This design was run with a modified .lib file in place of the original IHP SG13G2 PDK's. Gate delays, capacitances and power were changed (see the excerpt below), so these are not the results of the original IHP SG13G2. The PDK's .lef, .gds and wire RC files are unchanged.

<file path="src/rtl/gen_busy_sb.sv">
// Busy-bit scoreboard: dispatch allocates entries, writeback releases them, flush clears all.
// Optional macro SB_REL_BYPASS_EN forwards a same-cycle release into alloc_ready/query_busy.
module gen_busy_sb #(
  parameter int unsigned NE = 32,
  parameter int unsigned AW = $clog2(NE),
  parameter int unsigned NQ = 2
) (
  input  logic             CLK,
  input  logic             RST,
  input  logic             alloc_valid,
  input  logic [AW-1:0]    alloc_idx,
  output logic             alloc_ready,
  input  logic             release_valid,
  input  logic [AW-1:0]    release_idx,
  input  logic             flush,
  input  logic [NQ*AW-1:0] query_idx,
  output logic [NQ-1:0]    query_busy,
  output logic [NE-1:0]    busy_vec,
  output logic [AW:0]      busy_cnt,
  output logic             err
);

`ifdef SB_REL_BYPASS_EN
  localparam logic RelFwd = 1'b1;
`else
  localparam logic RelFwd = 1'b0;
`endif

  logic [NE-1:0] busy_q, busy_d;
  logic [AW:0]   cnt_q, cnt_d;
  logic          err_q, err_d;

  logic [NE-1:0] rel_mask;
  logic [NE-1:0] fire_mask;
  logic [NE-1:0] eff;
  logic          fire;
  logic          rel_busy;
  logic          rel_bad;

  // Out-of-range indices match no entry, so their masks stay empty.
  always_comb begin
    rel_mask = '0;
    for (int unsigned i = 0; i < NE; i++) begin
      rel_mask[i] = release_valid && (release_idx == AW'(i));
    end
  end

  assign eff = busy_q & ~(rel_mask & {NE{RelFwd}});

  always_comb begin
    alloc_ready = 1'b0;
    for (int unsigned i = 0; i < NE; i++) begin
      if (alloc_idx == AW'(i)) begin
        alloc_ready = ~eff[i];
      end
    end
  end

  always_comb begin
    query_busy = '0;
    for (int unsigned k = 0; k < NQ; k++) begin
      for (int unsigned i = 0; i < NE; i++) begin
        if (query_idx[k*AW +: AW] == AW'(i)) begin
          query_busy[k] = eff[i];
        end
      end
    end
  end

  // A fire under flush is dropped even though alloc_ready is still reported.
  assign fire = alloc_valid & alloc_ready & ~flush;

  always_comb begin
    fire_mask = '0;
    for (int unsigned i = 0; i < NE; i++) begin
      fire_mask[i] = fire && (alloc_idx == AW'(i));
    end
  end

  assign rel_busy = |(rel_mask & busy_q);
  assign rel_bad  = release_valid & ~flush & ~rel_busy;

  always_comb begin
    busy_d = '0;
    cnt_d  = '0;
    if (!flush) begin
      busy_d = (busy_q & ~rel_mask) | fire_mask;
      cnt_d  = cnt_q + (AW+1)'(fire) - (AW+1)'(rel_busy);
    end
    err_d = err_q | rel_bad;
  end

  always_ff @(posedge CLK or posedge RST) begin
    if (RST) begin
      busy_q <= '0;
      cnt_q  <= '0;
      err_q  <= 1'b0;
    end else begin
      busy_q <= busy_d;
      cnt_q  <= cnt_d;
      err_q  <= err_d;
    end
  end

  assign busy_vec = busy_q;
  assign busy_cnt = cnt_q;
  assign err      = err_q;

endmodule

</file>
<file path="config.mk">
export PLATFORM = ihp-sg13g2
export DESIGN_NAME = gen_busy_sb
export DESIGN_NICKNAME = d
export VERILOG_FILES = /design/src/rtl/gen_busy_sb.sv
export SDC_FILE = /design/constraint.sdc
export NUM_CORES = 1
export LEC_CHECK = 0
export ABC_AREA = 1
export CAP_MARGIN = 15
export CORE_MARGIN = 30
export CORE_UTILIZATION = 55
export CTS_BUF_LIST = sg13g2_buf_8 sg13g2_buf_16
export CTS_CLUSTER_SIZE = 7
export DETAILED_ROUTE_END_ITERATION = 8
export DONT_BUFFER_PORTS = 1
export HOLD_SLACK_MARGIN = 0.15
export LIB_FILES = /design/modified/sg13g2_stdcell_typ_1p20V_25C.lib
export PLACE_DENSITY = 0.75
export SLEW_MARGIN = 20
export SYNTH_ARGS = -nofsm -noshare
export SYNTH_HDL_FRONTEND = slang
export SYNTH_SLANG_ARGS = --single-unit
</file>
<file path="constraint.sdc">
create_clock -name CLK -period 2.4 [get_ports CLK]
set_input_delay 0.24 -clock CLK [delete_from_list [all_inputs] [get_ports CLK]]
set_output_delay 0.24 -clock CLK [all_outputs]
set_load 0.03 [all_outputs]
</file>
<file path="ihp-sg13g2_excerpts/config.mk">
# From ihp-sg13g2/config.mk (excerpt)
# The design's config.mk overrides what is set with ?=.
export DONT_USE_CELLS += \
sg13g2_lgcp_1 \
sg13g2_sighold \
sg13g2_slgcp_1 \
sg13g2_dfrbp_2
export IO_PLACER_V ?= Metal2
export IO_PLACER_H ?= Metal3
export MIN_ROUTING_LAYER    ?= Metal2
export MAX_ROUTING_LAYER    ?= Metal5
</file>
<file path="ihp-sg13g2_excerpts/tech.lef">
# From ihp-sg13g2/lef/sg13g2_tech.lef (excerpt)
LAYER Metal2
  TYPE ROUTING ;
  DIRECTION VERTICAL ;
  PITCH 0.48 ;
  WIDTH 0.20 ;
END Metal2
LAYER Metal3
  TYPE ROUTING ;
  DIRECTION HORIZONTAL ;
  PITCH 0.42 ;
  WIDTH 0.20 ;
END Metal3
LAYER Metal4
  TYPE ROUTING ;
  DIRECTION VERTICAL ;
  PITCH 0.48 ;
  WIDTH 0.20 ;
END Metal4
LAYER Metal5
  TYPE ROUTING ;
  DIRECTION HORIZONTAL ;
  PITCH 0.42 ;
  WIDTH 0.20 ;
END Metal5
# From ihp-sg13g2/lef/sg13g2_stdcell.lef (excerpt)
SITE CoreSite
  CLASS CORE ;
  SIZE 0.48 BY 3.78 ;
END CoreSite
</file>
<file path="ihp-sg13g2_excerpts/setRC.tcl">
# From ihp-sg13g2/setRC.tcl (excerpt)
# Resistance in kohm and capacitance in pF, per um of wire. Final timing uses extracted values instead.
set_layer_rc -layer Metal2 -resistance 2.53519E-03 -capacitance 1.69121E-04
set_layer_rc -layer Metal3 -resistance 1.54329E-03 -capacitance 1.82832E-04
set_layer_rc -layer Metal4 -resistance 6.31424E-04 -capacitance 1.66454E-04
set_layer_rc -layer Metal5 -resistance 6.84051E-04 -capacitance 8.57431E-05
set_wire_rc -signal -resistance 2.07259E-03 -capacitance 1.73072E-04
set_wire_rc -clock -resistance 2.48603E-03 -capacitance 1.44812E-04
</file>
<file path="ihp-sg13g2_excerpts/modified/cells.lib">
/* modified .lib (not the original values) */
/* An excerpt, not the whole library; the values are the modified ones that the flow read. Cells:
   for some kinds of gate, the type with the most total area after synthesis of the first run. Some
   cells of the worst setup path after synthesis of the first run are included. Delay tables are
   given for some arcs of that path, cut to the rows and columns near its slews and loads. Of an
   arc's conditions, only those that set its delay on the path are kept. The other tables are
   samples, cut to their first index points. Everything else is left out. */
/* /design/modified/sg13g2_stdcell_typ_1p20V_25C.lib (modified) */
library (sg13g2_stdcell_typ_1p20V_25C) {
  delay_model : table_lookup;
  capacitive_load_unit (1,pf);
  leakage_power_unit : "1pW";
  time_unit : "1ns";
  voltage_unit : "1V";
  nom_voltage : 1.2;
  power_lut_template (POWER_7x7ds1) {
    variable_1 : input_transition_time;
    variable_2 : total_output_net_capacitance;
  }
  lu_table_template (TIMING_DELAY_7x7ds1) {
    variable_1 : input_net_transition;
    variable_2 : total_output_net_capacitance;
  }
  power_lut_template (passive_POWER_7x1ds1) {
    variable_1 : input_transition_time;
  }
  cell (sg13g2_a21oi_1) {
    area : 9.072;
    cell_leakage_power : 195.756;
    pin (Y) {
      direction : "output";
      function : "!((A1*A2)+B1)";
      timing () {
        related_pin : "A1";
        timing_sense : negative_unate;
        timing_type : combinational;
        cell_rise (TIMING_DELAY_7x7ds1) {
          index_1 ("0.0186, 0.0966");
          index_2 ("0.001, 0.0234");
          values ( \
            "0.0802164, 0.305582", \
            "0.124228, 0.361087" \
          );
        }
      }
    }
    pin (A1) {
      direction : "input";
      capacitance : 0.00229058;
      rise_capacitance : 0.0022693;
      fall_capacitance : 0.00231186;
    }
    pin (A2) {
      direction : "input";
      capacitance : 0.00231761;
      rise_capacitance : 0.00235282;
      fall_capacitance : 0.0022824;
    }
    pin (B1) {
      direction : "input";
      capacitance : 0.0021875;
      rise_capacitance : 0.00224109;
      fall_capacitance : 0.00213392;
    }
  }
  cell (sg13g2_and2_1) {
    area : 9.072;
    cell_leakage_power : 177.517;
    pin (X) {
      direction : "output";
      function : "(A*B)";
      timing () {
        related_pin : "A";
        timing_sense : positive_unate;
        timing_type : combinational;
        cell_fall (TIMING_DELAY_7x7ds1) {
          index_1 ("0.0186, 0.0966");
          index_2 ("0.001, 0.0234, 0.039");
          values ( \
            "0.0586357, 0.11679, 0.153111", \
            "0.093535, 0.153139, 0.189607" \
          );
        }
      }
    }
    pin (A) {
      direction : "input";
      capacitance : 0.00188149;
      rise_capacitance : 0.00188283;
      fall_capacitance : 0.00188015;
    }
    pin (B) {
      direction : "input";
      capacitance : 0.00187673;
      rise_capacitance : 0.00191623;
      fall_capacitance : 0.00183723;
    }
  }
  cell (sg13g2_buf_4) {
    area : 14.5152;
    pin (X) {
      direction : "output";
      function : "A";
      timing () {
        related_pin : "A";
        timing_sense : positive_unate;
        timing_type : combinational;
        cell_rise (TIMING_DELAY_7x7ds1) {
          index_1 ("0.0186, 0.0966");
          index_2 ("0.001, 0.0936");
          values ( \
            "0.0651937, 0.134754", \
            "0.103557, 0.174206" \
          );
        }
      }
    }
    pin (A) {
      direction : "input";
      capacitance : 0.00285066;
      rise_capacitance : 0.00297158;
      fall_capacitance : 0.00272973;
    }
  }
  cell (sg13g2_buf_8) {
    area : 23.5872;
    cell_leakage_power : 1073.67;
    pin (X) {
      direction : "output";
      function : "A";
    }
    pin (A) {
      direction : "input";
      capacitance : 0.00659565;
      rise_capacitance : 0.00670581;
      fall_capacitance : 0.00648549;
    }
  }
  cell (sg13g2_dfrbpq_1) {
    area : 48.9888;
    cell_leakage_power : 673.881;
    pin (Q) {
      direction : "output";
      function : "IQ";
      timing () {
        related_pin : "CLK";
        timing_sense : non_unate;
        timing_type : rising_edge;
        cell_rise (TIMING_DELAY_7x7ds1) {
          index_1 ("0.0186, 0.0966, 0.174");
          index_2 ("0.001, 0.0234, 0.039");
          values ( \
            "0.193827, 0.274729, 0.328441", \
            "0.240415, 0.32203, 0.375886", \
            "0.272244, 0.35371, 0.407552" \
          );
        }
      }
    }
    pin (CLK) {
      direction : "input";
      capacitance : 0.00279738;
      rise_capacitance : 0.00299904;
      fall_capacitance : 0.0025621;
      internal_power () {
        rise_power (passive_POWER_7x1ds1) {
          index_1 ("0.0186, 0.0966");
          values ( \
            "0.0115991, 0.0111935" \
          );
        }
      }
    }
    pin (D) {
      direction : "input";
      capacitance : 0.00143382;
      rise_capacitance : 0.00142363;
      fall_capacitance : 0.00144402;
    }
    pin (RESET_B) {
      direction : "input";
      capacitance : 0.00513753;
      rise_capacitance : 0.00514756;
      fall_capacitance : 0.00512916;
    }
    ff (IQ,IQN) {
      clear : "RESET_B'";
      clocked_on : "CLK";
      next_state : "D";
    }
  }
  cell (sg13g2_inv_1) {
    area : 5.4432;
    cell_leakage_power : 93.2447;
    pin (Y) {
      direction : "output";
      function : "!(A)";
      timing () {
        related_pin : "A";
        timing_sense : negative_unate;
        timing_type : combinational;
        cell_rise (TIMING_DELAY_7x7ds1) {
          index_1 ("0.0186, 0.0966, 0.174");
          index_2 ("0.001, 0.0234, 0.039");
          values ( \
            "0.0224155, 0.0925376, 0.139669", \
            "0.0434184, 0.138843, 0.187853", \
            "0.0539106, 0.175523, 0.230248" \
          );
        }
      }
      internal_power () {
        related_pin : "A";
        rise_power (POWER_7x7ds1) {
          index_1 ("0.0186, 0.0966, 0.174");
          index_2 ("0.001, 0.0234");
          values ( \
            "0.00165502, 0.00212826", \
            "0.00165453, 0.00186483", \
            "0.00185453, 0.00180411" \
          );
        }
      }
    }
    pin (A) {
      direction : "input";
      capacitance : 0.00197854;
      rise_capacitance : 0.00201425;
      fall_capacitance : 0.00194284;
    }
  }
  cell (sg13g2_nand2_1) {
    area : 7.2576;
    cell_leakage_power : 125.931;
    pin (Y) {
      direction : "output";
      function : "!(A*B)";
      timing () {
        related_pin : "A";
        timing_sense : negative_unate;
        timing_type : combinational;
        cell_fall (TIMING_DELAY_7x7ds1) {
          index_1 ("0.0186, 0.0966, 0.174");
          index_2 ("0.001, 0.0234");
          values ( \
            "0.0397971, 0.163867", \
            "0.0698692, 0.218591", \
            "0.08682, 0.265581" \
          );
        }
      }
      timing () {
        related_pin : "B";
        timing_sense : negative_unate;
        timing_type : combinational;
        cell_rise (TIMING_DELAY_7x7ds1) {
          index_1 ("0.0186, 0.0966");
          index_2 ("0.001, 0.0234, 0.039");
          values ( \
            "0.0349524, 0.119113, 0.176268", \
            "0.0689523, 0.176184, 0.234977" \
          );
        }
      }
    }
    pin (A) {
      direction : "input";
      capacitance : 0.00216445;
      rise_capacitance : 0.00219573;
      fall_capacitance : 0.00213317;
    }
    pin (B) {
      direction : "input";
      capacitance : 0.00223359;
      rise_capacitance : 0.00232202;
      fall_capacitance : 0.00214515;
    }
  }
  cell (sg13g2_nor2_1) {
    area : 7.2576;
    cell_leakage_power : 200.675;
    pin (Y) {
      direction : "output";
      function : "!(A+B)";
      internal_power () {
        related_pin : "B";
        rise_power (POWER_7x7ds1) {
          index_1 ("0.0186, 0.0966, 0.174");
          index_2 ("0.001, 0.0234");
          values ( \
            "0.00392906, 0.00466396", \
            "0.00378234, 0.00421842", \
            "0.00405338, 0.00417952" \
          );
        }
      }
    }
    pin (A) {
      direction : "input";
      capacitance : 0.00234132;
      rise_capacitance : 0.00231938;
      fall_capacitance : 0.00236327;
    }
    pin (B) {
      direction : "input";
      capacitance : 0.00224768;
      rise_capacitance : 0.00230443;
      fall_capacitance : 0.00219091;
    }
  }
  cell (sg13g2_nor3_1) {
    area : 9.072;
    pin (Y) {
      direction : "output";
      function : "!(A+B+C)";
      timing () {
        related_pin : "B";
        timing_sense : negative_unate;
        timing_type : combinational;
        cell_fall (TIMING_DELAY_7x7ds1) {
          index_1 ("0.0186, 0.0966, 0.174");
          index_2 ("0.001, 0.0234, 0.039");
          values ( \
            "0.0276338, 0.0775788, 0.111259", \
            "0.0560856, 0.124649, 0.160814", \
            "0.0720999, 0.160292, 0.20265" \
          );
        }
      }
    }
    pin (A) {
      direction : "input";
      capacitance : 0.00231845;
      rise_capacitance : 0.002287;
      fall_capacitance : 0.0023499;
    }
    pin (B) {
      direction : "input";
      capacitance : 0.00232714;
      rise_capacitance : 0.00231974;
      fall_capacitance : 0.00233455;
    }
    pin (C) {
      direction : "input";
      capacitance : 0.00223205;
      rise_capacitance : 0.00229166;
      fall_capacitance : 0.00217243;
    }
  }
  cell (sg13g2_nor3_2) {
    area : 16.3296;
    pin (Y) {
      direction : "output";
      function : "!(A+B+C)";
      timing () {
        related_pin : "C";
        timing_sense : negative_unate;
        timing_type : combinational;
        cell_rise (TIMING_DELAY_7x7ds1) {
          index_1 ("0.0186, 0.0966");
          index_2 ("0.001, 0.0468");
          values ( \
            "0.0467609, 0.256061", \
            "0.0702227, 0.285667" \
          );
        }
      }
    }
    pin (A) {
      direction : "input";
      capacitance : 0.00443496;
      rise_capacitance : 0.00438431;
      fall_capacitance : 0.00448561;
    }
    pin (B) {
      direction : "input";
      capacitance : 0.00442889;
      rise_capacitance : 0.00442762;
      fall_capacitance : 0.00443015;
    }
    pin (C) {
      direction : "input";
      capacitance : 0.00429032;
      rise_capacitance : 0.00442223;
      fall_capacitance : 0.00415842;
    }
  }
  cell (sg13g2_o21ai_1) {
    area : 9.072;
    cell_leakage_power : 238.083;
    pin (Y) {
      direction : "output";
      function : "!((A1+A2)*B1)";
      timing () {
        related_pin : "A1";
        timing_sense : negative_unate;
        timing_type : combinational;
        cell_rise (TIMING_DELAY_7x7ds1) {
          index_1 ("0.0186, 0.0966");
          index_2 ("0.001, 0.0234");
          values ( \
            "0.0962518, 0.322023", \
            "0.137302, 0.368686" \
          );
        }
      }
    }
    pin (A1) {
      direction : "input";
      capacitance : 0.00323669;
      rise_capacitance : 0.00332561;
      fall_capacitance : 0.00314776;
    }
    pin (A2) {
      direction : "input";
      capacitance : 0.00320698;
      rise_capacitance : 0.00338644;
      fall_capacitance : 0.00302751;
    }
    pin (B1) {
      direction : "input";
      capacitance : 0.00308124;
      rise_capacitance : 0.00316764;
      fall_capacitance : 0.00299485;
    }
  }
  cell (sg13g2_xnor2_1) {
    area : 14.5152;
    cell_leakage_power : 245.406;
    pin (Y) {
      direction : "output";
      function : "!(A^B)";
      timing () {
        related_pin : "A";
        timing_sense : positive_unate;
        timing_type : combinational;
        when : "B";
        cell_rise (TIMING_DELAY_7x7ds1) {
          index_1 ("0.0186, 0.0966");
          index_2 ("0.001, 0.0234, 0.039");
          values ( \
            "0.088239, 0.170493, 0.222836", \
            "0.125731, 0.209176, 0.261777" \
          );
        }
      }
    }
    pin (A) {
      direction : "input";
      capacitance : 0.00404769;
      rise_capacitance : 0.00407159;
      fall_capacitance : 0.00402379;
    }
    pin (B) {
      direction : "input";
      capacitance : 0.00366358;
      rise_capacitance : 0.00367892;
      fall_capacitance : 0.00364825;
    }
  }
}
</file>
# results with the modified .lib
* Word-level counts from Yosys, hierarchy flattened
Cells that the tools add are included.
Storage, ports and cells: bits of input ports 25, logic and storage cells 339, output and inout bits 42, bits in registers 39
Cells by class: mux-type cells 98, eq/ne operators 124, add/sub/neg operators 2, reductions and logical operators 69, bitwise operators 43
Operator list (count):
- $eq 5x5->1 const B | 64
- $eq 5x4->1 const B | 32
- $mux 1 | 96
- $eq 5x3->1 const B | 16
- $and 32x32->32 | 2
- $logic_and 1x1->1 | 64
- $eq 5x2->1 const B | 8
- $not 1->1 | 34
- $mux 32 | 1
- $not 32->32 | 1
- $or 32x32->32 | 1
- $reduce_or 32->1 | 1
- $eq 5x1->1 const B | 4
- $logic_not 5->1 | 4
- $add 6x1->6 | 1
- $mux 6 | 1
- $sub 6x1->6 | 1
- $and 1x1->1 | 4
- $or 1x1->1 | 1

* Longest topological paths before layout
Gate-level depths: netlist of the first run.
depth after elaboration 38, gate-level depth with buffers 19, gate-level depth less buffers 18

* Worst setup path before layout of the first run
OpenSTA, ideal clock, no wires.
kind input to register, start in release_valid, end reg cnt_q[3], in the netlist busy_cnt[3], setup slack 800 ps, library setup time 156 ps, data arrival time 1444 ps, path buffers 2, cell stages on the path 16, data required time 2244 ps, path through nand2_1 buf_4 buf_4 nor3_1 nor2_1 nand3_1 nor3_1 nand2_1 nor2_2 xnor2_1 nand2_2 nor2_2 nand2b_2 nor2b_1 and2_1 nor3_2
On the way: longest elaborated chain between the ends 5, elaborated cells between the ends (all ways) 36, classes of those cells add/sub (1); mux (1); bitwise (1); reduce/logical (33)
Ends and longest elaborated chain:
- from (decl) | line 13 | input logic release_valid,
- $logic_and 1x1->1 | line 44 | rel_mask[i] = release_valid && (release_idx == AW'(i));
- $and 32x32->32 (*) | line 80 | assign rel_busy = |(rel_mask & busy_q);
- $reduce_or 32->1 (*) | line 80
- $sub 6x1->6 (*) | line 88 | cnt_d = cnt_q + (AW+1)'(fire) - (AW+1)'(rel_busy);
- $mux 6 (*) | line 86 | if (!flush) begin
- via cnt_d[3] | line 30 | logic [AW:0] cnt_q, cnt_d;
- to (signal assigned) | line 100 | cnt_q <= cnt_d;
- to (decl) | line 30
Mark *: on every way through the listed nets, which the timed path passes. The rest lies on a longest branch.

* Worst setup path in the final report of the first run
start reg busy_q[4], in the netlist busy_vec[4], end reg cnt_q[3], in the netlist busy_cnt[3]
On the way: longest elaborated chain between the ends 34, elaborated cells between the ends (all ways) 36, classes of those cells add/sub (2); mux (29); bitwise (4); reduce/logical (1)
Ends and longest elaborated chain:
- from (decl) | line 29 | logic [NE-1:0] busy_q, busy_d;
- from (signal assigned) | line 99 | busy_q <= busy_d;
- $not 1->1 | line 54 | alloc_ready = ~eff[i];
- $mux 1 (28 in series) | line 53 | if (alloc_idx == AW'(i)) begin
- $and 1x1->1 (2 in series) | line 71 | assign fire = alloc_valid & alloc_ready & ~flush;
- $add 6x1->6 | line 88
- $sub 6x1->6 (*) | line 88
- $mux 6 (*) | line 86
- via cnt_d[3] | line 30
Marks and branches as above.

* Cells and area after synthesis of the first run, for the excerpt's cell types
Cells by type:
- dfrbpq_1 | count 39, area of all instances 1910.6 um^2
- nor2_1 | count 131, area of all instances 950.7 um^2
- nor3_1 | count 87, area of all instances 789.3 um^2
- inv_1 | count 101, area of all instances 549.8 um^2
- nand2_1 | count 67, area of all instances 486.3 um^2
- a21oi_1 | count 27, area of all instances 244.9 um^2
- nor3_2 | count 8, area of all instances 130.6 um^2
- buf_8 | count 5, area of all instances 117.9 um^2
- xnor2_1 | count 4, area of all instances 58.1 um^2
- buf_4 | count 3, area of all instances 43.5 um^2
- and2_1 | count 3, area of all instances 27.2 um^2
- o21ai_1 | count 1, area of all instances 9.1 um^2
- other types (16) | count 148, area of all instances 1494.4 um^2
- all cells | count 624, area of all instances 6812.4 um^2

* Cell delays on the worst setup path before layout of the first run
OpenSTA, ideal clock, no wires.
Launch: kind input to register, arrival at the input port 0.2400 ns
Arcs:
- nand2_1 | arc B -> Y, edge in and out fall -> rise, input transition 0.0000 ns, fanout 1, load 0.0030 pF, cell delay 0.0338 ns, output arrival 0.2738 ns
- buf_4 | arc A -> X, edge in and out rise -> rise, input transition 0.0285 ns, fanout 8, load 0.0188 pF, cell delay 0.0835 ns, output arrival 0.3572 ns
- buf_4 | arc A -> X, edge in and out rise -> rise, input transition 0.0335 ns, fanout 10, load 0.0253 pF, cell delay 0.0908 ns, output arrival 0.4481 ns
- nor3_1 | arc B -> Y, edge in and out rise -> fall, input transition 0.0393 ns, fanout 1, load 0.0024 pF, cell delay 0.0385 ns, output arrival 0.4866 ns
- nor2_1 | arc A -> Y, edge in and out fall -> rise, input transition 0.0324 ns, fanout 1, load 0.0023 pF, cell delay 0.0546 ns, output arrival 0.5412 ns
- nand3_1 | arc B -> Y, edge in and out rise -> fall, input transition 0.0399 ns, fanout 1, load 0.0022 pF, cell delay 0.0893 ns, output arrival 0.6304 ns
- nor3_1 | arc C -> Y, edge in and out fall -> rise, input transition 0.0680 ns, fanout 1, load 0.0022 pF, cell delay 0.0825 ns, output arrival 0.7129 ns
- nand2_1 | arc A -> Y, edge in and out rise -> fall, input transition 0.0760 ns, fanout 1, load 0.0042 pF, cell delay 0.0823 ns, output arrival 0.7952 ns
- nor2_2 | arc B -> Y, edge in and out fall -> rise, input transition 0.0616 ns, fanout 3, load 0.0108 pF, cell delay 0.0761 ns, output arrival 0.8713 ns
- xnor2_1 | arc A -> Y, edge in and out rise -> rise, input transition 0.0693 ns, fanout 2, load 0.0066 pF, cell delay 0.1332 ns, output arrival 1.0045 ns
- nand2_2 | arc A -> Y, edge in and out rise -> fall, input transition 0.1060 ns, fanout 2, load 0.0062 pF, cell delay 0.0845 ns, output arrival 1.0891 ns
- nor2_2 | arc B -> Y, edge in and out fall -> rise, input transition 0.0670 ns, fanout 3, load 0.0111 pF, cell delay 0.0791 ns, output arrival 1.1681 ns
- nand2b_2 | arc B -> Y, edge in and out rise -> fall, input transition 0.0714 ns, fanout 2, load 0.0059 pF, cell delay 0.0715 ns, output arrival 1.2396 ns
- nor2b_1 | arc B_N -> Y, edge in and out fall -> fall, input transition 0.0530 ns, fanout 2, load 0.0041 pF, cell delay 0.0820 ns, output arrival 1.3216 ns
- and2_1 | arc A -> X, edge in and out fall -> fall, input transition 0.0281 ns, fanout 1, load 0.0042 pF, cell delay 0.0711 ns, output arrival 1.3927 ns
- nor3_2 | arc C -> Y, edge in and out fall -> rise, input transition 0.0289 ns, fanout 1, load 0.0014 pF, cell delay 0.0518 ns, output arrival 1.4445 ns
At the end point: data arrival time 1.4445 ns, data required time 2.2442 ns, setup slack 0.7997 ns

# results with the modified .lib
==> results of run 1 <==
-- critical path, cell delays in order (launching register included) --
cell      delay (ns)
dfrbpq_1        0.37
inv_1           0.13
nor3_1          0.07
a21oi_1         0.11
nand2_1         0.11
nor2_1          0.07
nand2_1         0.09
nor2_2          0.13
xnor2_1         0.17
nand2_2         0.12
nor2_2          0.10
nand2b_2        0.09
nor2b_1         0.09
and2_1          0.08
nor3_2          0.06
-- cell families (layout without fill, tap and decap cells) --
family                    after synthesis  in the layout  synth area share (%)
xor gates and xnor gates                6              6                 1.278
and+or+nand+nor                       393            393                 49.81
DFF                                    39             39                 28.05
buffers and inverters                 138            152                 13.85
AOI/OAI and AO/OA                      48             48                 7.021
-- cell usage after synthesis (all sizes together) --
master | n | area, um^2
xor2 | 2 | 29.03
nor2b | 11 | 103.4
a22oi | 18 | 195.3
nand3 | 18 | 163.3
nor4 | 17 | 185.1
a21oi | 27 | 244.9
nand2b | 2 | 23.59
a221oi | 2 | 29.03
buf | 25 | 295.7
and2 | 3 | 27.22
inv | 113 | 647.7
nand2 | 81 | 638.7
xnor2 | 4 | 58.06
nor2 | 150 | 1158
nor3 | 95 | 919.9
nand4 | 16 | 174.2
o21ai | 1 | 9.072
dfrbpq | 39 | 1911
-- routing by layer --
metal | track usage, % | part of all wire [%]
Metal5 | 0 | 0.72
Metal4 | 1.204 | 12
Metal3 | 13.77 | 45
Metal2 | 20.96 | 41
-- final timing paths --
check	from	to	slack, ns	cells past startpoint
min in group asynchronous	RST	busy_cnt[2]$_DFF_PP0_	0.39	1
worst max register to register	busy_vec[4]$_DFF_PP0_	busy_cnt[3]$_DFF_PP0_	0.47	14
worst min-delay path	flush	busy_vec[31]$_DFF_PP0_	0.16	1
worst max-delay path	busy_vec[4]$_DFF_PP0_	busy_cnt[3]$_DFF_PP0_	0.47	14
max in group asynchronous	RST	busy_vec[12]$_DFF_PP0_	1.59	3
worst min register to register	err$_DFF_PP0_	err$_DFF_PP0_	0.50	2
-- layout by cell type (no fill, tap or decap) --
master	count
nor2_1	131
inv_1	102
nor3_1	87
nand2_1	67
dfrbpq_1	39
buf_1	29
a21oi_1	27
nor2_2	19
nand3_1	18
a22oi_1	18
nor4_1	17
nand4_1	16
nand2_2	14
nor2b_1	10
inv_2	9
buf_8	9
nor3_2	8
xnor2_1	4
inv_4	3
and2_1	3
xor2_1	2
a221oi_1	2
o21ai_1	1
nor2b_2	1
nand2b_2	1
nand2b_1	1
-- power groups by stage --
| stage | combinational [mW] | sequential [mW] | clock, mW |
|---|---|---|---|
| 4_1_cts | 0.238 | 1.01 | 0.573 |
| 3_5_place_dp | 0.237 | 1.01 | 0 |
| 6_report | 0.241 | 1.00 | 0.567 |
| 2_1_floorplan | 0.219 | 1.00 | 0 |
| 3_3_place_gp | 0.233 | 1.01 | 0 |
| 5_1_grt | 0.269 | 1.01 | 0.601 |
-- area by class of cell --
type	instances	share of cell area [%]
Multi-Input combinational cell	447	57.00
Inverter	113	9.326
Sequential cell	39	27.51
Clock buffer	9	3.056
Clock inverter	1	0.07837
Timing Repair Buffer	29	3.030
-- registers in the layout, indices dropped and copies added, names as in the netlist --
name and flops:
busy_vec 32, busy_cnt 6, err 1
-- through the flow --
stage | util [%] | area [um^2] | setup slack [ns] | power [mW]
after global placement | 55.35 | 6728 | 0.4658 | 1.245
after global routing | 57.14 | 6946 | 0.2548 | 1.879
after CTS | 57.14 | 6946 | 0.4744 | 1.818
final | 57.14 | 6946 | 0.4679 | 1.813
after floorplan | - | 6813 | 0.7997 | 1.222
after detailed placement | 55.35 | 6728 | 0.3979 | 1.251
==> flow_summary_export.csv, run 1 <==
group,metric,value,unit
run_status,status,"complete, no violations",
routing,metal2Wirelength,7897,um
sta,clock_skew,0.002184,ns
routing,firstDrtPassIters,4,
pwr,internal_power,1.488,mW
synthesis,synth_seq_cells,39,
pwr,p_seq_share,55.4,%
floorplanning,fp-row-count,29,
sta,max-slew-margin-rel,84.46,%
routing,wl_metal4,2381,um
routing,wl,19080,um
pwr,pwr-share-comb,13.3,%
global_routing,grt_first_pass_wirelength,28320,um
sta,setup_tns,0,ns
place,dp_hpwl,15680,um
global_routing,grt_usage,8.755,%
global_routing,antenna_found_initial,0,
floorplanning,die_y,171.3,um
clock_network,cts_made_buffers,9,
synthesis,syn_area_per_cell,10.92,um^2
cells_and_area,area_growth,1.944,%
pwr,powerDensity,261.0,nW/um^2
global_routing,gr-total-overflow,0,
clock_network,cts_setup_buffers,0,
cells_and_area,multi_input_area,3959,um^2
routing,metal3_length,8661,um
routing,wl_per_cell,29.90,um
floorplanning,io_pins,67,
routing,vias,4391,
synthesis,synth_cell_types,28,
clock_network,hold_buffers,0,
flow_run,drv_cap,0,
floorplanning,die_w,171.3,um
sta,hold_violations,0,
sta,holdWs,0.1587,ns
clock_network,root_buffer,"buf_8",
cells_and_area,stdcell_count,638,
pwr,ir_worst_vdd,2884,uV
sta,period_share,80.51,%
sta,drv_fanout,0,
sta,slew_violations,0,
sta,post-route-min-period,1.932,ns
worst_setup_path,required,2.39,ns
place,port-buffer-count,0,
clock_network,clkTransAtPathRegs,0.02,ns
sta,setup_viol,0,
worst_setup_path,end_kind,"flip-flop",
clock_network,cts_tree,"done",
clock_network,cts-htree-levels,3,
clock_network,cts_sinks,39,
hold_path,holdCritPathClass,"in2reg",
pwr,p_leak,607.1,nW
place,place_congestion,0.5511,
synthesis,ys_seq_area_share,28.05,%
synthesis,synth_area,6813,um^2
pwr,clkPwrFrac,31.3,%
sta,tightest_slew,0.3895,ns
pwr,p_sw_share,17.88,%
routing,drt_first_iter_violations,465,
floorplanning,dieArea,29340,um^2
clock_network,clk_latency,0.15,ns
sta,rsz0062_at_grt,"false",
clock_network,cts_resized,0,
synthesis,synth.net_count,649,
cells_and_area,drive_above_1_share,10.03,%
global_routing,grt_pass1_vias,4026,
cells_and_area,nets,664,
cells_and_area,n_fill_cell,743,
routing,via_per_inst,6.882,
pwr,switching_power,0.3242,mW
clock_network,cts_buffer_depth,2,
global_routing,grt_max_degree,41,
floorplanning,design.core.area,12150,um^2
synthesis,yosys_warnings,1,
cells_and_area,diodes,0,
worst_setup_path,crit_type,"reg2reg",
synthesis,synth_cells,624,
place,numPlacedInstances,628,
routing,drc,0,
worst_setup_path,arrival,1.93,ns
sta,fmax,517.6,MHz
floorplanning,tapCellCount,0,
worst_setup_path,cp_max_fo,4,
floorplanning,initial_utilization,56.05,%
routing,ant_nets,0,
worst_setup_path,critPathLaunchType,"flip-flop",
cells_and_area,regArea,1911,um^2
Note: power is estimated with default switching activity, not from simulation.
==> run 2: changes to the inputs <==
clock period = 2 ns   (was 2.4 ns; I/O delays follow)
# results with the modified .lib
==> run 2 against run 1 <==
Effect of this change:
- final area increased by 3.9%
- core utilization increased by 2.2 points
- die area stayed put
- first-iteration DRC count rose by 9.9%
- sequential power up 20%
- clock power is 22% higher
- combinational power increased by 29%
- sequential share of layout area shrank 1.0 points
- clock skew up 0.0013 ns
- highest routed layer unchanged
==> flow_summary_export.csv, run 2 (synthesis results as in run 1) <==
group,metric,value,unit
run_status,status,"complete, no violations",
hold_path,holdCritPathClass,"in2reg",
worst_setup_path,cp_max_fo,3,
sta,hold_violations,0,
cells_and_area,final_cell_mix,"nor2_1, inv_1, nor3_1",
worst_setup_path,reg2reg_depth,15,
pwr,p_leak,577.8,nW
sta,setup_viol,0,
worst_setup_path,regToRegStartpoint,"busy_vec[0]$_DFF_PP0_",
cells_and_area,layout_commonest_cell,"nor2_1",
cells_and_area,nets,700,
clock_network,cts_sinks,39,
sta,clock_skew,0.003492,ns
place,place_congestion,0.5535,
routing,ant_nets,0,
cells_and_area,stdcell_count,674,
pwr,finalPower,2.196,mW
pwr,switching_power,0.4042,mW
clock_network,cts_buffer_depth,2,
pwr,clkPwrFrac,31.4,%
cells_and_area,n_fill_cell,751,
sta,post-route-min-period,1.792,ns
pwr,ir_worst_vdd,9110,uV
routing,vias,4541,
cells_and_area,largest_reg_flops,32,
worst_setup_path,reg2reg_slack,0.21,ns
sta,period_share,89.62,%
clock_network,clk_latency,0.15,ns
clock_network,cts_made_buffers,9,
floorplanning,die_w,171.3,um
routing,wl,19660,um
cells_and_area,drive_above_1_share,9.496,%
global_routing,gr-total-overflow,0,
sta,max-slew-margin-rel,88.36,%
pwr,p_seq_share,54.4,%
floorplanning,io_pins,67,
pwr,powerDensity,304.3,nW/um^2
global_routing,grt_pass1_vias,4140,
place,place_area,6982,um^2
worst_setup_path,endpoint,"busy_cnt[3]$_DFF_PP0_",
clock_network,cts-htree-levels,3,
worst_setup_path,required,2.00,ns
global_routing,grt_usage,9.131,%
global_routing,grt.busiest_layer,"Metal2",
worst_setup_path,critPathLaunchType,"flip-flop",
sta,rsz0062_at_grt,"false",
worst_setup_path,crit_type,"reg2reg",
cells_and_area,regArea,1911,um^2
clock_network,root_buffer,"buf_8",
routing,drc,0,
floorplanning,dieArea,29340,um^2
global_routing,grt_util_metal3,13.93,%
place,dp_hpwl,16380,um
routing,wl_metal4,2264,um
pwr,pwr-share-comb,14.2,%
global_routing,grt_max_degree,35,
clock_network,cts_setup_buffers,0,
cells_and_area,stdcell_area,7216,um^2
place,port-buffer-count,0,
routing,via_per_inst,6.737,
floorplanning,fp-row-count,29,
floorplanning,die_y,171.3,um
sta,setup_tns,0,ns
sta,drv_fanout,0,
floorplanning,tapCellCount,0,
sta,tightest_slew,0.2920,ns
floorplanning,initial_utilization,56.05,%
sta,slew_violations,0,
routing,firstDrtPassIters,6,
place,numPlacedInstances,663,
clock_network,clkTransAtPathRegs,0.02,ns
cells_and_area,multi_input_area,3959,um^2
routing,metal3_length,8712,um
routing,drt_first_iter_violations,511,
cells_and_area,diodes,0,
routing,wl_per_cell,29.16,um
routing,metal2Wirelength,8606,um
worst_setup_path,arrival,1.79,ns
clock_network,cts_tree,"done",
global_routing,grt_use_metal2,22.72,%
worst_setup_path,end_kind,"flip-flop",
global_routing,grt_util_metal4,0.9569,%
global_routing,antenna_found_initial,0,
sta,fmax,557.9,MHz
global_routing,grt_first_pass_wirelength,29420,um
worst_setup_path,reg2reg_to,"busy_cnt[3]$_DFF_PP0_",
flow_run,drv_cap,0,
pwr,internal_power,1.791,mW
worst_setup_path,cp-startpoint,"busy_vec[0]$_DFF_PP0_",
cells_and_area,area_growth,5.912,%
pwr,p_sw_share,18.41,%
floorplanning,design.core.area,12150,um^2
[run 2: changes by cell type in the layout (fill, tap and decap cells not counted), sizes merged]
cell,delta
buf,+35
dlygate4sd3,+1
[run 2: worst max-delay path, stage by stage, from the launching register on]
cell	delay [ns]
dfrbpq_1	0.24
buf_1	0.18
nor2_1	0.08
nor2_1	0.11
nand2_2	0.09
nor2_1	0.07
nand2_2	0.07
nor2_2	0.09
nor3_2	0.06
nor2_2	0.08
xnor2_1	0.16
nor2_2	0.10
nand2b_2	0.06
nor2b_1	0.12
nor2_1	0.05
nor3_2	0.09
[run 2: cell type report]
type,count,area share (%)
Clock buffer,9,2.942
Inverter,113,8.977
Sequential cell,39,26.48
Clock inverter,1,0.07543
Multi-Input combinational cell,447,54.87
Timing Repair Buffer,65,6.663
[run 2: layer usage]
metal,vias to the layer above,part of all wire (%)
Metal3,355,44
Metal5,-,0.38
Metal1,2143,-
Metal4,17,12
Metal2,2026,44
[run 2: power groups by stage]
stage | sequential (mW) | combinational (mW) | clock [mW]
5_1_grt | 1.20 | 0.342 | 0.732
3_5_place_dp | 1.21 | 0.304 | 0
2_1_floorplan | 1.20 | 0.263 | 0
4_1_cts | 1.20 | 0.308 | 0.697
6_report | 1.20 | 0.312 | 0.689
3_3_place_gp | 1.21 | 0.295 | 0
[run 2: how the worst min path moves through the flow]
stage | end | cells past startpoint | start
after floorplan | err$_DFF_PP0_ | 4 | release_valid
after global placement | busy_vec[31]$_DFF_PP0_ | 1 | flush
after detailed placement | busy_vec[31]$_DFF_PP0_ | 1 | flush
after CTS | busy_vec[24]$_DFF_PP0_ | 3 | flush
after global routing | busy_vec[30]$_DFF_PP0_ | 3 | flush
final | busy_vec[24]$_DFF_PP0_ | 3 | flush
[run 2: through the flow]
step	hold WS, ns	setup slack (ns)	utilization (%)
final	0.2243	0.2076	59.37
after global routing	0.2415	0.05832	59.37
after CTS	0.2256	0.2137	59.37
after detailed placement	0.2863	0.08373	57.44
after global placement	0.2858	0.1383	57.44
after floorplan	0.4303	0.4397	-
[run 2: timing repair]
item	CTS	global route
resized for setup	0	0
endpoints found under the hold margin	7	0
hold buffers	1	0
==> run 3: changes to the inputs <==
PLACE_DENSITY = 0.78   (was 0.75)
clock period = 1.5 ns   (was 2 ns; I/O delays follow)
# results with the modified .lib
==> run 3 against run 2 <==
Effect of this change:
- the run now ends with negative setup slack unresolved
- die area did not move
- clock power up 38%
- register-to-register slack worse by 0.48 ns
- routed wire length increased by 22%
- global-route usage increased by 0.92 points
- count of clock-buffer cells in the layout stayed put
- sequential cell count is the same
- sequential share of layout area down 4.8 points
- core utilization increased by 15 points
- first-iteration DRC count is 29% higher
- non-clock buffer count increased by 146
- critical path type is now in2reg
- largest cell class unchanged
- largest power group unchanged
- highest routed layer unchanged
==> flow_summary_export.csv, run 3 (synthesis results as in run 1) <==
group,metric,value,unit
run_status,status,"finished, violations left",
run_status,violations,"negative setup slack",
sta,slew_violations,0,
routing,ant_nets,0,
worst_setup_path,reg2reg_to,"busy_cnt[5]$_DFF_PP0_",
sta,fmax,548.1,MHz
clock_network,cts_buffer_depth,2,
routing,vias,5495,
clock_network,cts_made_buffers,9,
worst_setup_path,reg2reg_slack,-0.27,ns
global_routing,grt_max_degree,41,
hold_path,min_from,"flush",
global_routing,gr-total-overflow,0,
place,place_congestion,0.5688,
cells_and_area,diodes,0,
hold_path,holdCritPathClass,"in2reg",
cells_and_area,nets,846,
flow_run,drv_cap,0,
floorplanning,initial_utilization,56.05,%
routing,drc,0,
clock_network,clkTransAtPathRegs,0.03,ns
global_routing,grt_usage,10.05,%
worst_setup_path,end_kind,"flip-flop",
pwr,p_leak,456.4,nW
sta,setup_slack,-0.3243,ns
global_routing,antenna_found_initial,0,
worst_setup_path,reg2reg_depth,16,
sta,period_share,121.6,%
clock_network,cts_sinks,39,
floorplanning,design.core.area,12150,um^2
clock_network,root_buffer,"buf_8",
cells_and_area,n_fill_cell,542,
hold_path,min_to,"busy_cnt[2]$_DFF_PP0_",
routing,firstDrtPassIters,5,
clock_network,cts_tree,"done",
cells_and_area,largest_reg_flops,32,
floorplanning,dieArea,29340,um^2
worst_setup_path,regToRegStartpoint,"busy_vec[20]$_DFF_PP0_",
sta,max-slew-margin-rel,88.62,%
sta,rsz0062_at_grt,"true",
floorplanning,die_y,171.3,um
clock_network,clk_latency,0.15,ns
pwr,powerDensity,348.8,nW/um^2
worst_setup_path,required,1.49,ns
floorplanning,tapCellCount,0,
floorplanning,io_pins,67,
global_routing,grt_first_pass_wirelength,32890,um
routing,wl_per_cell,29.10,um
worst_setup_path,arrival,1.81,ns
worst_setup_path,critPathLaunchType,"primary input",
pwr,ir_worst_vdd,12660,uV
sta,setup_viol,30,
routing,via_per_inst,6.669,
cells_and_area,layout_commonest_cell,"buf_1",
cells_and_area,area_growth,33.18,%
place,port-buffer-count,0,
worst_setup_path,cp_max_fo,4,
global_routing,grt_pass1_vias,4759,
clock_network,hold_buffers,1,
worst_setup_path,crit_type,"in2reg",
sta,tightest_slew,0.2853,ns
routing,wl,23980,um
sta,setup_tns,-1.976,ns
clock_network,cts-htree-levels,3,
pwr,finalPower,3.165,mW
sta,post-route-min-period,1.824,ns
sta,hold_violations,0,
cells_and_area,final_cell_mix,"buf_1, nor2_1, inv_1",
hold_path,min_path_cells,1,
floorplanning,die_w,171.3,um
place,dp_hpwl,17550,um
routing,drt_first_iter_violations,657,
cells_and_area,drive_above_1_share,25.61,%
sta,drv_fanout,0,
sta,clock_skew,0.006391,ns
floorplanning,fp-row-count,29,
## run 3: changes by cell type in the layout (fill, tap and decap cells not counted), sizes merged
cell | previous run | this run
buf | 73 | 219
inv | 114 | 118
## run 3: metrics by stage
step | cell area (um^2) | utilization, % | instances | hold slack (ns) | setup WS, ns
after floorplan | 6869 | - | 624 | 0.3803 | -0.001558
after CTS | 8531 | 70.19 | 815 | 0.07792 | -0.1318
final | 9074 | 74.65 | 824 | 0.07252 | -0.3243
after global routing | 9074 | 74.65 | 824 | 0.06600 | -0.4279
after detailed placement | 7934 | 65.28 | 781 | 0.2419 | -0.3427
after global placement | 7934 | 65.28 | 781 | 0.2364 | -0.2955
## run 3: layout make-up
| type | count | area (um^2) | share of cell area, % |
|---|---|---|---|
| Clock buffer | 9 | 212.3 | 2.340 |
| Sequential cell | 39 | 1969 | 21.70 |
| Multi-Input combinational cell | 447 | 4275 | 47.11 |
| Timing Repair Buffer | 211 | 1911 | 21.06 |
| Inverter | 113 | 678.6 | 7.479 |
| Clock inverter | 5 | 29.03 | 0.3199 |
## run 3: worst max-delay path by stage
stage / start / endpoint / slack (ns) / depth (start not counted)
after floorplan: release_valid / busy_cnt[3]$_DFF_PP0_ / -0.002 / 16
after global routing: alloc_idx[2] / busy_cnt[4]$_DFF_PP0_ / -0.43 / 22
after global placement: release_valid / busy_cnt[3]$_DFF_PP0_ / -0.30 / 15
after CTS: busy_vec[28]$_DFF_PP0_ / busy_cnt[3]$_DFF_PP0_ / -0.13 / 14
after detailed placement: alloc_idx[2] / busy_cnt[3]$_DFF_PP0_ / -0.34 / 19
final: alloc_idx[2] / busy_cnt[5]$_DFF_PP0_ / -0.32 / 21
## run 3: critical path, cell delays in order
cell and delay, ns:
inv_4 0.02, nor2_2 0.08, buf_1 0.08, buf_1 0.08, nand2_2 0.07, nor3_1 0.16
nor2_1 0.10, nand2_2 0.07, nor2_2 0.04, nand2_2 0.05, nor2_2 0.04, nor3_2 0.10
buf_2 0.11, nor2_2 0.04, xnor2_1 0.15, nor2_2 0.10, nand2b_2 0.07, buf_1 0.08
nor2_2 0.07, nor3_1 0.06, nor3_2 0.10
## run 3: per-layer routing
metal,global-route usage [%],wire [um]
Metal3,14.91,9732
Metal5,0,103
Metal2,25.37,10090
Metal4,1.235,4058
## run 3: timing repair
item                                    4_1_cts  5_1_grt
pin swaps                                    27       20
setup buffers                                19       24
endpoints found under the setup margin       29       36
endpoints found under the hold margin         7        6
gates resized for setup                      48       74
## run 3: power breakdown
group | internal [mW] | switching (mW)
sequential | 1.54 | 0.0571
clock | 0.665 | 0.286
combinational | 0.336 | 0.280
total | 2.54 | 0.623
